[src/rtl/tlc_pkg.sv]
// Shared encodings for the two-approach traffic-light phase sequencer:
// FSM state codes, one-hot light patterns and queue-counter commands.
package tlc_pkg;

    localparam logic [2:0] S_RED_TO_NS = 3'd0;
    localparam logic [2:0] S_NS_GREEN  = 3'd1;
    localparam logic [2:0] S_NS_YELLOW = 3'd2;
    localparam logic [2:0] S_RED_TO_EW = 3'd3;
    localparam logic [2:0] S_EW_GREEN  = 3'd4;
    localparam logic [2:0] S_EW_YELLOW = 3'd5;

    localparam logic [2:0] L_RED = 3'b100;
    localparam logic [2:0] L_YEL = 3'b010;
    localparam logic [2:0] L_GRN = 3'b001;

    localparam logic [1:0] W_HOLD = 2'b00;
    localparam logic [1:0] W_UP   = 2'b01;
    localparam logic [1:0] W_DOWN = 2'b10;

    // Light pattern for one approach in a given state; anything not owned
    // by that approach is red, so the two approaches can never both be lit.
    function automatic logic [2:0] light_of(input logic [2:0] st, input logic is_ns);
        logic [2:0] l;
        l = L_RED;
        case (st)
            S_NS_GREEN:  l = is_ns ? L_GRN : L_RED;
            S_NS_YELLOW: l = is_ns ? L_YEL : L_RED;
            S_EW_GREEN:  l = is_ns ? L_RED : L_GRN;
            S_EW_YELLOW: l = is_ns ? L_RED : L_YEL;
            default:     l = L_RED;
        endcase
        return l;
    endfunction

endpackage

[src/rtl/tlc_req_encoder.sv]
// Merges an arrival pulse and a departure request for one approach into a
// single counter command; simultaneous arrival and departure cancel out.
module tlc_req_encoder
    import tlc_pkg::*;
(
    input  logic       arrive,
    input  logic       depart,
    output logic       en,
    output logic [1:0] w
);

    always_comb begin
        en = 1'b0;
        w  = W_HOLD;
        if (arrive && !depart) begin
            en = 1'b1;
            w  = W_UP;
        end else if (depart && !arrive) begin
            en = 1'b1;
            w  = W_DOWN;
        end
    end

endmodule

[src/rtl/tlc_phase_sequencer.sv]
// Two-approach (NS/EW) phase sequencer: times green/yellow/all-red phases from
// the queue counts and issues registered en/w commands to the queue counters.
module tlc_phase_sequencer
    import tlc_pkg::*;
#(
    parameter int MIN_GREEN  = 8,
    parameter int MAX_GREEN  = 32,
    parameter int YELLOW_CYC = 4,
    parameter int ALLRED_CYC = 2,
    parameter int DEPART_CYC = 2,
    parameter int CW         = 4
) (
    input  logic          clk,
    input  logic          rst,
    input  logic [CW-1:0] ns_count,
    input  logic [CW-1:0] ew_count,
    input  logic          ns_arrive,
    input  logic          ew_arrive,
    output logic          ns_en,
    output logic [1:0]    ns_w,
    output logic          ew_en,
    output logic [1:0]    ew_w,
    output logic [2:0]    ns_light,
    output logic [2:0]    ew_light
);

    localparam int T_LONG = (MAX_GREEN > YELLOW_CYC) ?
                            ((MAX_GREEN > ALLRED_CYC) ? MAX_GREEN : ALLRED_CYC) :
                            ((YELLOW_CYC > ALLRED_CYC) ? YELLOW_CYC : ALLRED_CYC);
    localparam int TW = (T_LONG > 2) ? $clog2(T_LONG) : 1;
    localparam int DW = (DEPART_CYC > 2) ? $clog2(DEPART_CYC) : 1;

    logic [2:0]    state_q, state_d;
    logic [TW-1:0] timer_q, timer_d;
    logic [DW-1:0] dep_q, dep_d;

    logic          in_green;
    logic [CW-1:0] own_count, opp_count;
    logic          dep_wrap, green_exit, timer_sat;
    logic          ns_depart, ew_depart;
    logic          ns_en_c, ew_en_c;
    logic [1:0]    ns_w_c, ew_w_c;

    always_comb begin
        in_green   = (state_q == S_NS_GREEN) || (state_q == S_EW_GREEN);
        own_count  = (state_q == S_NS_GREEN) ? ns_count : ew_count;
        opp_count  = (state_q == S_NS_GREEN) ? ew_count : ns_count;
        timer_sat  = (timer_q == TW'(MAX_GREEN - 1));
        dep_wrap   = in_green && (dep_q == DW'(DEPART_CYC - 1));
        // Green only yields when someone is waiting on the other approach.
        green_exit = (opp_count != '0) &&
                     (timer_sat || ((timer_q >= TW'(MIN_GREEN - 1)) && (own_count == '0)));
        ns_depart  = dep_wrap && (state_q == S_NS_GREEN) && (ns_count != '0);
        ew_depart  = dep_wrap && (state_q == S_EW_GREEN) && (ew_count != '0);
    end

    always_comb begin
        state_d = state_q;
        timer_d = timer_q + TW'(1);
        dep_d   = '0;
        case (state_q)
            S_RED_TO_NS: begin
                if (timer_q == TW'(ALLRED_CYC - 1)) begin
                    state_d = S_NS_GREEN;
                    timer_d = '0;
                end
            end
            S_NS_GREEN, S_EW_GREEN: begin
                dep_d = dep_wrap ? '0 : dep_q + DW'(1);
                if (green_exit) begin
                    state_d = (state_q == S_NS_GREEN) ? S_NS_YELLOW : S_EW_YELLOW;
                    timer_d = '0;
                    dep_d   = '0;
                end else if (timer_sat) begin
                    timer_d = timer_q;
                end
            end
            S_NS_YELLOW: begin
                if (timer_q == TW'(YELLOW_CYC - 1)) begin
                    state_d = S_RED_TO_EW;
                    timer_d = '0;
                end
            end
            S_RED_TO_EW: begin
                if (timer_q == TW'(ALLRED_CYC - 1)) begin
                    state_d = S_EW_GREEN;
                    timer_d = '0;
                end
            end
            S_EW_YELLOW: begin
                if (timer_q == TW'(YELLOW_CYC - 1)) begin
                    state_d = S_RED_TO_NS;
                    timer_d = '0;
                end
            end
            default: begin
                state_d = S_RED_TO_NS;
                timer_d = '0;
            end
        endcase
    end

    tlc_req_encoder u_ns_enc (
        .arrive (ns_arrive),
        .depart (ns_depart),
        .en     (ns_en_c),
        .w      (ns_w_c)
    );

    tlc_req_encoder u_ew_enc (
        .arrive (ew_arrive),
        .depart (ew_depart),
        .en     (ew_en_c),
        .w      (ew_w_c)
    );

    // Lights are registered from the next state so they always match state_q.
    always_ff @(posedge clk or posedge rst) begin
        if (rst) begin
            state_q  <= S_RED_TO_NS;
            timer_q  <= '0;
            dep_q    <= '0;
            ns_light <= L_RED;
            ew_light <= L_RED;
            ns_en    <= 1'b0;
            ns_w     <= W_HOLD;
            ew_en    <= 1'b0;
            ew_w     <= W_HOLD;
        end else begin
            state_q  <= state_d;
            timer_q  <= timer_d;
            dep_q    <= dep_d;
            ns_light <= light_of(state_d, 1'b1);
            ew_light <= light_of(state_d, 1'b0);
            ns_en    <= ns_en_c;
            ns_w     <= ns_w_c;
            ew_en    <= ew_en_c;
            ew_w     <= ew_w_c;
        end
    end

endmodule

[config.mk]
export PLATFORM = ihp-sg13g2
export DESIGN_NAME = tlc_phase_sequencer
export DESIGN_NICKNAME = d
export VERILOG_FILES = /design/src/rtl/tlc_pkg.sv /design/src/rtl/tlc_req_encoder.sv /design/src/rtl/tlc_phase_sequencer.sv
export SDC_FILE = /design/constraint.sdc
export NUM_CORES = 1
export LEC_CHECK = 0
export ABC_AREA = 0
export BUFFER_PORTS_ARGS = -buffer_cell sg13g2_buf_1
export CAP_MARGIN = 25
export CORE_UTILIZATION = 45
export DETAILED_ROUTE_END_ITERATION = 12
export PLACE_DENSITY_LB_ADDON = 0.08
export REMOVE_ABC_BUFFERS = 1
export SETUP_SLACK_MARGIN = 0.15
export SLEW_MARGIN = 0
export SYNTH_ARGS = -nofsm -noshare
export SYNTH_HDL_FRONTEND = slang
export SYNTH_SLANG_ARGS = --single-unit
[constraint.sdc]
create_clock -name clk -period 1.91 [get_ports clk]
set_clock_uncertainty 0.05 [all_clocks]
set_input_delay 0.191 -clock clk [delete_from_list [all_inputs] [get_ports clk]]
set_output_delay 0.191 -clock clk [all_outputs]
set_load 0.005 [all_outputs]
[ihp-sg13g2_excerpts/config.mk]
# Some lines of ihp-sg13g2/config.mk
# A value set with ?= is a default, which the design's own settings replace.
export DONT_USE_CELLS += \
sg13g2_lgcp_1 \
sg13g2_sighold \
sg13g2_slgcp_1 \
sg13g2_dfrbp_2
export IO_PLACER_V ?= Metal2
export IO_PLACER_H ?= Metal3
export CORE_MARGIN ?= 17.5
export PLACE_DENSITY ?= 0.65
export MIN_ROUTING_LAYER    ?= Metal2
export MAX_ROUTING_LAYER    ?= Metal5
[ihp-sg13g2_excerpts/tech.lef]
# Some lines of ihp-sg13g2/lef/sg13g2_tech.lef
LAYER Metal2
  TYPE ROUTING ;
  DIRECTION VERTICAL ;
  PITCH 0.48 ;
  WIDTH 0.20 ;
END Metal2
LAYER Metal3
  TYPE ROUTING ;
  DIRECTION HORIZONTAL ;
  PITCH 0.42 ;
  WIDTH 0.20 ;
END Metal3
LAYER Metal4
  TYPE ROUTING ;
  DIRECTION VERTICAL ;
  PITCH 0.48 ;
  WIDTH 0.20 ;
END Metal4
LAYER Metal5
  TYPE ROUTING ;
  DIRECTION HORIZONTAL ;
  PITCH 0.42 ;
  WIDTH 0.20 ;
END Metal5
# Some lines of ihp-sg13g2/lef/sg13g2_stdcell.lef
SITE CoreSite
  CLASS CORE ;
  SIZE 0.48 BY 3.78 ;
END CoreSite
[ihp-sg13g2_excerpts/setRC.tcl]
# Some lines of ihp-sg13g2/setRC.tcl
# kohm/um and pF/um, for estimates until the routed wires are extracted.
set_layer_rc -layer Metal2 -resistance 2.53519E-03 -capacitance 1.69121E-04
set_layer_rc -layer Metal3 -resistance 1.54329E-03 -capacitance 1.82832E-04
set_layer_rc -layer Metal4 -resistance 6.31424E-04 -capacitance 1.66454E-04
set_layer_rc -layer Metal5 -resistance 6.84051E-04 -capacitance 8.57431E-05
set_wire_rc -signal -resistance 2.07259E-03 -capacitance 1.73072E-04
set_wire_rc -clock -resistance 2.48603E-03 -capacitance 1.44812E-04
[ihp-sg13g2_excerpts/cells.lib]
/* An excerpt, not the whole library; the values are those that the flow read. Cells: for some kinds
   of gate, the type with the most total area after synthesis of the first run. It also covers part
   of the worst setup path after synthesis of the first run. Some of that path's arcs have their
   delay table, with only the index points near the path's slews and loads. Where several tables fit
   an arc's edges, the slowest sets its delay; tables that set no delay on this path are left out.
   Further tables are examples, with their first few index points only. Everything else is left out.
   */
/* ihp-sg13g2/lib/sg13g2_stdcell_typ_1p20V_25C.lib */
library (sg13g2_stdcell_typ_1p20V_25C) {
  delay_model : table_lookup;
  capacitive_load_unit (1,pf);
  leakage_power_unit : "1pW";
  time_unit : "1ns";
  voltage_unit : "1V";
  nom_temperature : 25;
  nom_voltage : 1.2;
  operating_conditions (sg13g2_stdcell_typ_1p20V_25C) {
    process : 1;
    temperature : 25;
    voltage : 1.2;
  }
  lu_table_template (TIMING_DELAY_7x7ds1) {
    variable_1 : input_net_transition;
    variable_2 : total_output_net_capacitance;
  }
  power_lut_template (passive_POWER_7x1ds1) {
    variable_1 : input_transition_time;
  }
  cell (sg13g2_a21o_1) {
    area : 12.7008;
    pin (X) {
      direction : "output";
      function : "((A1*A2)+B1)";
      timing () {
        related_pin : "A1";
        timing_sense : positive_unate;
        timing_type : combinational;
        when : "!B1";
        cell_fall (TIMING_DELAY_7x7ds1) {
          index_1 ("0.0966, 0.174");
          index_2 ("0.001, 0.0234");
          values ( \
            "0.121914, 0.18623", \
            "0.142003, 0.208081" \
          );
        }
      }
    }
    pin (A1) {
      direction : "input";
      capacitance : 0.00271758;
    }
    pin (A2) {
      direction : "input";
      capacitance : 0.00280734;
    }
    pin (B1) {
      direction : "input";
      capacitance : 0.00263163;
    }
  }
  cell (sg13g2_a21oi_1) {
    area : 9.072;
    cell_leakage_power : 114.477;
    pin (Y) {
      direction : "output";
      function : "!((A1*A2)+B1)";
    }
    pin (A1) {
      direction : "input";
      capacitance : 0.00301392;
    }
    pin (A2) {
      direction : "input";
      capacitance : 0.00304949;
    }
    pin (B1) {
      direction : "input";
      capacitance : 0.00287829;
    }
  }
  cell (sg13g2_and2_1) {
    area : 9.072;
    cell_leakage_power : 137.61;
    pin (X) {
      direction : "output";
      function : "(A*B)";
    }
    pin (A) {
      direction : "input";
      capacitance : 0.00254256;
    }
    pin (B) {
      direction : "input";
      capacitance : 0.00253612;
    }
  }
  cell (sg13g2_dfrbpq_1) {
    area : 48.9888;
    cell_leakage_power : 510.516;
    pin (Q) {
      direction : "output";
      function : "IQ";
      timing () {
        related_pin : "CLK";
        timing_sense : non_unate;
        timing_type : rising_edge;
        cell_rise (TIMING_DELAY_7x7ds1) {
          index_1 ("0.0186, 0.0966");
          index_2 ("0.001, 0.0234, 0.039");
          values ( \
            "0.156312, 0.221556, 0.264872", \
            "0.193883, 0.259702, 0.303134" \
          );
        }
      }
    }
    pin (CLK) {
      direction : "input";
      capacitance : 0.00276968;
      internal_power () {
        rise_power (passive_POWER_7x1ds1) {
          index_1 ("0.0186, 0.0966, 0.174");
          values ( \
            "0.0110468, 0.0106605, 0.0106869" \
          );
        }
      }
    }
    pin (D) {
      direction : "input";
      capacitance : 0.00141962;
    }
    pin (RESET_B) {
      direction : "input";
      capacitance : 0.00508666;
    }
    ff (IQ,IQN) {
      clear : "RESET_B'";
      clocked_on : "CLK";
      next_state : "D";
    }
  }
  cell (sg13g2_mux2_1) {
    area : 18.144;
    pin (X) {
      direction : "output";
      function : "(!S*A0)+(S*A1)";
      timing () {
        related_pin : "S";
        timing_sense : negative_unate;
        timing_type : combinational;
        when : "(A0 * !A1)";
        cell_fall (TIMING_DELAY_7x7ds1) {
          index_1 ("0.0186, 0.0966");
          index_2 ("0.001, 0.0234");
          values ( \
            "0.138607, 0.204684", \
            "0.171992, 0.237997" \
          );
        }
      }
    }
    pin (A0) {
      direction : "input";
      capacitance : 0.00278055;
    }
    pin (A1) {
      direction : "input";
      capacitance : 0.00288461;
    }
    pin (S) {
      direction : "input";
      capacitance : 0.00505031;
    }
  }
  cell (sg13g2_nor2_1) {
    area : 7.2576;
    cell_leakage_power : 82.9235;
    pin (Y) {
      direction : "output";
      function : "!(A+B)";
    }
    pin (A) {
      direction : "input";
      capacitance : 0.00304068;
    }
    pin (B) {
      direction : "input";
      capacitance : 0.00291906;
    }
  }
  cell (sg13g2_o21ai_1) {
    area : 9.072;
    cell_leakage_power : 126.64;
    pin (Y) {
      direction : "output";
      function : "!((A1+A2)*B1)";
    }
    pin (A1) {
      direction : "input";
      capacitance : 0.00337155;
    }
    pin (A2) {
      direction : "input";
      capacitance : 0.0033406;
    }
    pin (B1) {
      direction : "input";
      capacitance : 0.00320963;
    }
  }
  cell (sg13g2_or3_1) {
    area : 12.7008;
    pin (X) {
      direction : "output";
      function : "(A+B+C)";
      timing () {
        related_pin : "C";
        timing_sense : positive_unate;
        timing_type : combinational;
        cell_rise (TIMING_DELAY_7x7ds1) {
          index_1 ("0.0186, 0.0966, 0.174");
          index_2 ("0.001, 0.0234");
          values ( \
            "0.0563994, 0.122522", \
            "0.0926472, 0.159668", \
            "0.11542, 0.183625" \
          );
        }
      }
    }
    pin (A) {
      direction : "input";
      capacitance : 0.00259423;
    }
    pin (B) {
      direction : "input";
      capacitance : 0.00252763;
    }
    pin (C) {
      direction : "input";
      capacitance : 0.00240308;
    }
  }
}
== Use of the excerpt's cells after synthesis of the first run ==
{| class="wikitable"
|+ Instances and area
! library cell !! count !! area (sq um)
|-
| dfrbpq_1 || 21 || 1028.8
|-
| a21oi_1 || 10 || 90.7
|-
| nor2_1 || 12 || 87.1
|-
| and2_1 || 9 || 81.6
|-
| o21ai_1 || 7 || 63.5
|-
| a21o_1 || 3 || 38.1
|-
| or3_1 || 2 || 25.4
|-
| mux2_1 || 1 || 18.1
|-
| other types (17) || 41 || 431.7
|-
| all cells || 106 || 1865.1
|}

== Slew, load and delay along the worst setup path after synthesis of the first run ==
No wires, ideal clock.

* Path type: register -> register
* Launch clock arrival: 0.0000 ns

{| class="wikitable"
|+ Arc by arc
! library cell !! pins !! edges !! input transition (ns) !! fanout !! load capacitance (pF) !! arc delay (ns) !! output arrival (ns)
|-
| dfrbpq_1 || CLK to Q || rise to rise || 0.0000 || 5 || 0.0143 || 0.1859 || 0.1859
|-
| and3_2 || B to X || rise to rise || 0.0680 || 5 || 0.0182 || 0.1752 || 0.3611
|-
| nand3_1 || C to Y || rise to fall || 0.0634 || 5 || 0.0145 || 0.1556 || 0.5168
|-
| a21o_1 || A1 to X || fall to fall || 0.1463 || 1 || 0.0030 || 0.1408 || 0.6575
|-
| a22oi_1 || A2 to Y || fall to rise || 0.0288 || 1 || 0.0025 || 0.0741 || 0.7316
|-
| or3_1 || C to X || rise to rise || 0.0675 || 1 || 0.0087 || 0.1020 || 0.8337
|-
| buf_8 || A to X || rise to rise || 0.0480 || 6 || 0.0176 || 0.0767 || 0.9104
|-
| mux2_1 || S to X || rise to fall || 0.0237 || 1 || 0.0014 || 0.1421 || 1.0524
|}

* Data arrival time: 1.0524 ns
* Data required time: 1.7383 ns
* Setup slack: 0.6859 ns

==> reports/metrics.csv, run 1 <==
metric,value,unit
status,completed,
gp_congestion,0.447,
yosys_warnings,1,
area_growth_syn_to_layout,11.4,%
drt-initial-drc-count,49,
required,1.94,ns
period_needed,1.36,ns
setup_viol,0,
fin_tns_setup,0,ns
ys_ff_latch,21,
path_delay_family,simple AND/OR/NAND/NOR gates,
insertion_delay,0.21,ns
syn_avg_cell_area,17.6,um^2
placed_area,2020,um^2
yosysUniqueCellTypes,25,
hpwlAfterDp,2430,um
final_nets,148,
arrival,1.39,ns
fp.dieH,99.4,um
r2r_slack,0.55,ns
slowest_stage,dfrbpq_1,
htree_levels,2,
ir_worst_vdd,3300,uV
slew_violations,0,
ant_nets,0,
startpoint_type,flip-flop,
diodes,0,
coreArea,3860,um^2
numClockSinks,21,
numCtsBuffers,5,
cts_setup_buffers,0,
p_leak,118,nW
max_stage_delay,0.24,ns
drv_fanout,0,
tightest_slew,0.246,ns
clk_path_buf_depth,2,
path_class,reg2reg,
ctsHoldBuffers,0,
worstSetupEndpointType,flip-flop,
grt_usage,4.83,%
stdcell_area,2080,um^2
die_w,99.4,um
rsz0062_at_grt,false,
dieArea,9880,um^2
wl_per_cell,23.0,um
final-hold-violation-count,0,
port_buffers,23,
maxCapViolCount,0,
cp_cell_sequence,and3_2 -> nand3_1 -> a21o_1 -> a22oi_1 -> or3_1 -> mux2_1,
first_pass_iters,4,
maxSlewHeadroom,90.2,%
start_util,48.3,%
dr_total_vias,803,
min_from,ns_arrive,
drive_gt1_share,6.57,%
fin_crit_sh,71.3,%
path_max_fanout,6,
ios,24,
rows,16,
syn_inst,106,
max_freq,734,MHz
grt_pass1_vias,798,
grt_pass1_wl,5030,um
grt_remaining_overflow,0,
timing.rr.start,timer_q[0]$_DFFE_PP0P_,
yosysSeqAreaShare,55.2,%
cts_tree,done,
root_buffer,buf_2,
routed_via_density,5.86,
cts-resized-gates,0,
critPathBufInv,0,
taps,0,
antenna_found_initial,0,
clk_pin_slew,0.08,ns
min_path_type,in2reg,
wl,3150,um
startpoint,timer_q[0]$_DFFE_PP0P_,
drc,0,
grt_start_max_net_pins,9,
syn_area,1870,um^2
p_per_area,680,nW/um^2
[layout by cell type (no fill, tap or decap), drive strengths merged]
cell	Yosys	routed
o21ai	7	7
a21oi	10	10
nand3	3	3
a221oi	2	2
nor2	12	12
a21o	3	3
xnor2	3	3
nor4	2	2
or2	5	5
nand3b	2	2
and2	9	9
mux2	1	1
nor2b	3	3
dfrbpq	21	21
nand2b	3	3
inv	8	11
nor3	1	1
nand2	1	1
a22oi	4	4
and3	2	2
buf	2	30
or3	2	2
[Yosys cell counts, drive strengths merged]
cell type / count / area, um^2
dfrbpq: 21 / 1030
nor2: 12 / 87.1
a21oi: 10 / 90.7
and2: 9 / 81.6
inv: 8 / 43.5
o21ai: 7 / 63.5
or2: 5 / 45.4
a22oi: 4 / 43.4
a21o: 3 / 38.1
nand2b: 3 / 27.2
nand3: 3 / 27.2
nor2b: 3 / 30.8
xnor2: 3 / 43.5
a221oi: 2 / 29.0
and3: 2 / 25.4
buf: 2 / 30.8
nand3b: 2 / 25.4
nor4: 2 / 43.5
or3: 2 / 25.4
mux2: 1 / 18.1
nand2: 1 / 7.26
nor3: 1 / 9.07
[final timing paths]
check                      depth (start not counted)                    end
hold reg to reg                                    1        dep_q$_DFF_PP0_
setup reg to reg                                   6  ns_light[2]$_DFF_PP1_
min in group asynchronous                          2  ns_light[1]$_DFF_PP0_
setup / recovery                                   6  ns_light[2]$_DFF_PP1_
hold / removal                                     2      ns_w[1]$_DFF_PP0_
max in group asynchronous                          3      ns_w[0]$_DFF_PP0_
[where the power goes]
group	switching [mW]	total [mW]	internal, mW
sequential	0.0569	0.837	0.780
combinational	0.229	0.419	0.190
clock	0.0994	0.157	0.0571
total	0.385	1.41	1.03
[registers in the layout (all words and copies together), names as in the netlist]
register,count
dep_q,1
ew_en,1
ew_light,3
ew_w,2
ns_en,1
ns_light,3
ns_w,2
state_q,3
timer_q,5
[layer usage]
metal   wire [um]  part of all wire (%)  global-route usage [%]
Metal2       1600                    51                    12.3
Metal3       1490                    47                    7.55
Metal4         51                   1.6                       0
Metal5          0                     0                       0
[area by class of cell]
class | instances | area [um^2]
Clock inverter | 3 | 16.3
Fill cell | 225 | 1780
Inverter | 8 | 43.5
Multi-Input combinational cell | 75 | 762
Timing Repair Buffer | 25 | 181
Clock buffer | 5 | 45.4
Sequential cell | 21 | 1030
[logic make-up after synthesis]
| kind of cell | share of synthesized area, % |
|---|---|
| AOI/OAI and AO/OA | 14.2 |
| xor gates and xnor gates | 2.33 |
| buffers and inverters | 3.99 |
| DFF | 55.2 |
| muxes | 0.973 |
| and+or+nand+nor | 23.3 |
[through the flow]
stage | total power, mW | utilization (%) | hold slack (ns) | instances | setup slack [ns]
6_report | 1.41 | 53.8 | 0.0817 | 137 | 0.548
4_1_cts | 1.42 | 53.8 | 0.0747 | 137 | 0.551
3_3_place_gp | 1.27 | 52.2 | 0.224 | 129 | 0.611
3_5_place_dp | 1.27 | 52.2 | 0.231 | 129 | 0.558
2_1_floorplan | 1.15 | - | 0.196 | 104 | 0.711
5_1_grt | 1.51 | 53.8 | 0.0648 | 137 | 0.383
[worst register-to-register path: cells and delay by family, from the launching register on]
kind	cells	stage delay, ns
multiplexers	1	0.18
flip-flops	1	0.24
AO/OA/AOI/OAI	2	0.24
AND/OR/NAND/NOR	3	0.53
(Power assumes the default switching activity.)
==> run 2, diff against run 1 <==
==> constraint.sdc (replaced) <==
create_clock -name clk -period 1.2 [get_ports clk]
set_clock_uncertainty 0.05 [all_clocks]
set_input_delay 0.12 -clock clk [delete_from_list [all_inputs] [get_ports clk]]
set_output_delay 0.12 -clock clk [all_outputs]
set_load 0.005 [all_outputs]
==> reports/metrics.csv, run 2 (same netlist as run 1, synthesis figures left out) <==
metric,value,unit
fp.dieH,99.4,um
gp_congestion,0.436,
largest_register_ffs,5,
min_path_type,in2async,
grt_usage,5.35,%
layout_commonest_cell,buf_1,
root_buffer,buf_2,
start_util,48.3,%
htree_levels,2,
wl,3390,um
status,"finished, violations left",
fin_crit_sh,105,%
numCtsBuffers,5,
drv_fanout,0,
cts_tree,done,
n_fill_cell,204,
placedCellCount,150,
numClockSinks,21,
ant_nets,0,
final_cell_mix,"buf_1, dfrbpq_1, buf_2",
final-hold-violation-count,0,
grt_start_max_net_pins,9,
final_nets,179,
required,1.23,ns
setup_viol,9,
top_register,timer_q,
p_seq_share,52.1,%
path_max_fanout,3,
antenna_found_initial,0,
startpoint,timer_q[1]$_DFFE_PP0P_,
tightest_slew,0.197,ns
taps,0,
diodes,0,
startpoint_type,flip-flop,
violations,setup timing,
arrival,1.29,ns
timing.rr.start,timer_q[1]$_DFFE_PP0P_,
ir_worst_vdd,6470,uV
rsz0062_at_grt,true,
wl_per_cell,20.2,um
layout.cells.non_filler,168,
switching_share,27.8,%
switchingPower,0.702,mW
p_leak,105,nW
path_class,reg2reg,
max_freq,795,MHz
grt_pass1_wl,5590,um
maxSlewHeadroom,92.2,%
area_growth_syn_to_layout,28.7,%
port_buffers,23,
total_power,2.53,mW
insertion_delay,0.20,ns
clk_pin_slew,0.07,ns
rows,16,
hpwlAfterDp,2630,um
setup_ws,-0.0574,ns
grt_pass1_vias,942,
ios,24,
maxCapViolCount,0,
drc,0,
clk_path_buf_depth,2,
routed_via_density,5.52,
drt-initial-drc-count,88,
drive_gt1_share,19.0,%
holdWs,0.218,ns
comb_power_share,38.5,%
slew_violations,0,
coreArea,3860,um^2
first_pass_iters,4,
intPower,1.83,mW
p_per_area,1050,nW/um^2
fin_tns_setup,-0.236,ns
power_frac_clock,9.4,%
grt_remaining_overflow,0,
period_needed,1.26,ns
die_w,99.4,um
dr_total_vias,928,
worstSetupEndpointType,flip-flop,
dieArea,9880,um^2
-- run 2: power groups by stage --
stage / combinational, mW / sequential (mW) / clock, mW
final: 0.973 / 1.32 / 0.239
after global routing: 1.09 / 1.33 / 0.282
after CTS: 0.875 / 1.31 / 0.251
after detailed placement: 0.808 / 1.33 / 0
after global placement: 0.797 / 1.32 / 0
after floorplan: 0.495 / 1.33 / 0
-- run 2: final cells by class --
cell class | count | area, um^2 | share of cell area, %
Clock inverter | 3 | 16.3 | 0.680
Multi-Input combinational cell | 75 | 795 | 33.1
Timing Repair Buffer | 56 | 461 | 19.2
Sequential cell | 21 | 1040 | 43.2
Inverter | 8 | 45.4 | 1.89
Clock buffer | 5 | 45.4 | 1.89
-- run 2: worst max-delay path, cell delays in order, from the launching register on --
cell and delay [ns]:
dfrbpq_2 0.21, and3_2 0.10, buf_2 0.08, o21ai_1 0.13, buf_1 0.11, a22oi_1 0.06
o21ai_1 0.15, buf_2 0.13, nor2_2 0.05, a21oi_1 0.07
-- run 2: metal layers --
metal | vias up | global-route usage (%) | wire length (um)
Metal1 | 500 | - | -
Metal2 | 415 | 14.0 | 1710
Metal3 | 13 | 8.16 | 1600
Metal4 | 0 | 0 | 83
Metal5 | - | 0 | 0
-- run 2: path summary, 6_finish.rpt --
check,end,slack (ns),cells past startpoint
worst min register to register,dep_q$_DFF_PP0_,0.24,1
min in group clk,ns_w[0]$_DFF_PP0_,0.23,4
max in group asynchronous,state_q[1]$_DFF_PP0_,0.69,3
worst min-delay path,ns_w[1]$_DFF_PP0_,0.22,2
worst max register to register,timer_q[3]$_DFFE_PP0P_,-0.06,9
worst max-delay path,timer_q[3]$_DFFE_PP0P_,-0.06,9
-- run 2: metrics by stage --
step / setup slack (ns) / cell area (um^2) / util, %
CTS: -0.00823 / 2330 / 60.3
detailed placement: -0.0275 / 2180 / 56.4
global placement: 0.0217 / 2180 / 56.4
floorplan: 0.00109 / 1830 / -
global route: -0.127 / 2400 / 62.2
finish: -0.0574 / 2400 / 62.2
-- run 2: timing repair --
| action | in CTS | in global routing |
|---|---|---|
| gates resized for setup | 7 | 15 |
| pin swaps | 8 | 4 |
| hold endpoints to repair | 2 | 0 |
| setup buffers | 6 | 2 |
| setup endpoints to repair | 13 | 17 |
| hold buffers | 2 | 0 |
==> run 3, diff against run 2 <==
--- a/config.mk
+++ b/config.mk
@@ -7,8 +7,8 @@
 export LEC_CHECK = 0
 export ABC_AREA = 0
 export BUFFER_PORTS_ARGS = -buffer_cell sg13g2_buf_1
-export CAP_MARGIN = 25
 export CORE_UTILIZATION = 45
+export CTS_CLUSTER_DIAMETER = 150
 export DETAILED_ROUTE_END_ITERATION = 12
 export PLACE_DENSITY_LB_ADDON = 0.08
 export REMOVE_ABC_BUFFERS = 1
==> constraint.sdc (replaced) <==
create_clock -name clk -period 1.59 [get_ports clk]
set_clock_uncertainty 0.05 [all_clocks]
set_input_delay 0.159 -clock clk [delete_from_list [all_inputs] [get_ports clk]]
set_output_delay 0.159 -clock clk [all_outputs]
set_load 0.005 [all_outputs]
==> reports/metrics.csv, run 3 (same netlist as run 1, synthesis figures left out) <==
metric,value,unit
status,completed,
timing.rr.start,timer_q[0]$_DFFE_PP0P_,
rsz0062_at_grt,false,
rows,16,
ios,24,
grt_remaining_overflow,0,
required,1.63,ns
cp-endpoint,ns_light[2]$_DFF_PP1_,
gp_congestion,0.436,
rr_worst_depth,6,
maxCapViolCount,0,
wl_per_cell,21.4,um
grt_pass1_wl,4780,um
slew_violations,0,
dr_total_vias,824,
drc,0,
antenna_found_initial,0,
final_nets,149,
maxSlewHeadroom,91.0,%
path_class,reg2reg,
layout_commonest_cell,buf_1,
drive_gt1_share,6.52,%
startpoint,timer_q[0]$_DFFE_PP0P_,
metal2_usage,11.5,%
grt_start_max_net_pins,9,
fp.dieH,99.4,um
coreArea,3860,um^2
cp_cell_sequence,and3_2 -> nand3_1 -> a21o_1 -> a22oi_1 -> or3_1 -> mux2_1,
crit_cells,6,
insertion_delay,0.20,ns
path_delay_family,simple AND/OR/NAND/NOR gates,
metal4_usage,0,%
routed_via_density,5.97,
fin_tns_setup,0,ns
ant_nets,0,
min_path_type,in2reg,
first_pass_iters,4,
slowest_stage,dfrbpq_1,
rr_endpoint,ns_light[2]$_DFF_PP1_,
startpoint_type,flip-flop,
setup_viol,0,
worstHoldPathCells,2,
final_core_util,54.0,%
tightest_slew,0.225,ns
gr-max-usage-layer,Metal2,
final_cell_mix,"buf_1, dfrbpq_1, nor2_1",
grt_pass1_vias,851,
fin_crit_sh,83.6,%
period_needed,1.33,ns
top_register,timer_q,
die_w,99.4,um
root_buffer,buf_2,
ir_worst_vdd,8020,uV
dieArea,9880,um^2
drt-initial-drc-count,109,
clk_pin_slew,0.07,ns
path_max_fanout,6,
p_per_area,810,nW/um^2
arrival,1.37,ns
worstSetupEndpointType,flip-flop,
numClockSinks,21,
wl,2960,um
use_metal3,7.33,%
clk_path_buf_depth,2,
htree_levels,2,
area_growth_syn_to_layout,11.8,%
largest_register_ffs,5,
critPathBufInv,0,
start_util,48.3,%
grt_usage,4.58,%
diodes,0,
numCtsBuffers,5,
taps,0,
cts_tree,done,
final-hold-violation-count,0,
r2r_slack,0.26,ns
max_stage_delay,0.23,ns
hpwlAfterDp,2280,um
port_buffers,23,
drv_fanout,0,
max_freq,752,MHz
n_fill_cell,213,
p_leak,121,nW
==> run 3: cell types whose count changed in the layout (fill, tap and decap cells not counted), sizes merged <==
cell         change
dlygate4sd3      -2
buf             -28
==> run 3: what timing repair did <==
item	in CTS	in global routing
endpoints found under the setup margin	0	1
setup buffers	0	1
gates resized for setup	0	0
hold buffers	0	0
==> run 3: report_power, final <==
group	switching [mW]	total [mW]	internal, mW
combinational	0.267	0.495	0.228
sequential	0.0692	1.01	0.937
clock	0.118	0.187	0.0686
total	0.454	1.69	1.23
==> run 3: worst min path at each step <==
stage | from | endpoint | slack [ns]
6_report | ns_arrive | ns_w[1]$_DFF_PP0_ | 0.04
5_1_grt | ns_arrive | ns_w[1]$_DFF_PP0_ | 0.03
4_1_cts | ns_arrive | ns_w[1]$_DFF_PP0_ | 0.03
3_5_place_dp | dep_q$_DFF_PP0_ | dep_q$_DFF_PP0_ | 0.23
3_3_place_gp | dep_q$_DFF_PP0_ | dep_q$_DFF_PP0_ | 0.24
2_1_floorplan | ew_arrive | ew_w[1]$_DFF_PP0_ | 0.17
==> run 3: final cells by class <==
type	count	area [um^2]	share of cell area (%)
Sequential cell	21	1030	49.3
Multi-Input combinational cell	75	762	36.6
Clock inverter	3	16.3	0.783
Clock buffer	5	45.4	2.18
Inverter	8	43.5	2.09
Timing Repair Buffer	26	189	9.05
==> run 3: routing by layer <==
layer | wire (um) | vias to the layer above | share of wire (%)
Metal2 | 1460 | 365 | 49
Metal5 | 0 | - | 0
Metal1 | - | 443 | -
Metal4 | 71 | 0 | 2.4
Metal3 | 1430 | 16 | 48
==> run 3: through the flow <==
step / instance area [um^2] / total power, mW / std cells / setup slack, ns / hold slack, ns
detailed placement: 2020 / 1.52 / 129 / 0.266 / 0.233
finish: 2080 / 1.69 / 138 / 0.260 / 0.0426
CTS: 2080 / 1.70 / 137 / 0.237 / 0.0315
floorplan: 1830 / 1.38 / 104 / 0.391 / 0.172
global route: 2080 / 1.80 / 138 / 0.164 / 0.0257
global placement: 2020 / 1.52 / 129 / 0.264 / 0.236
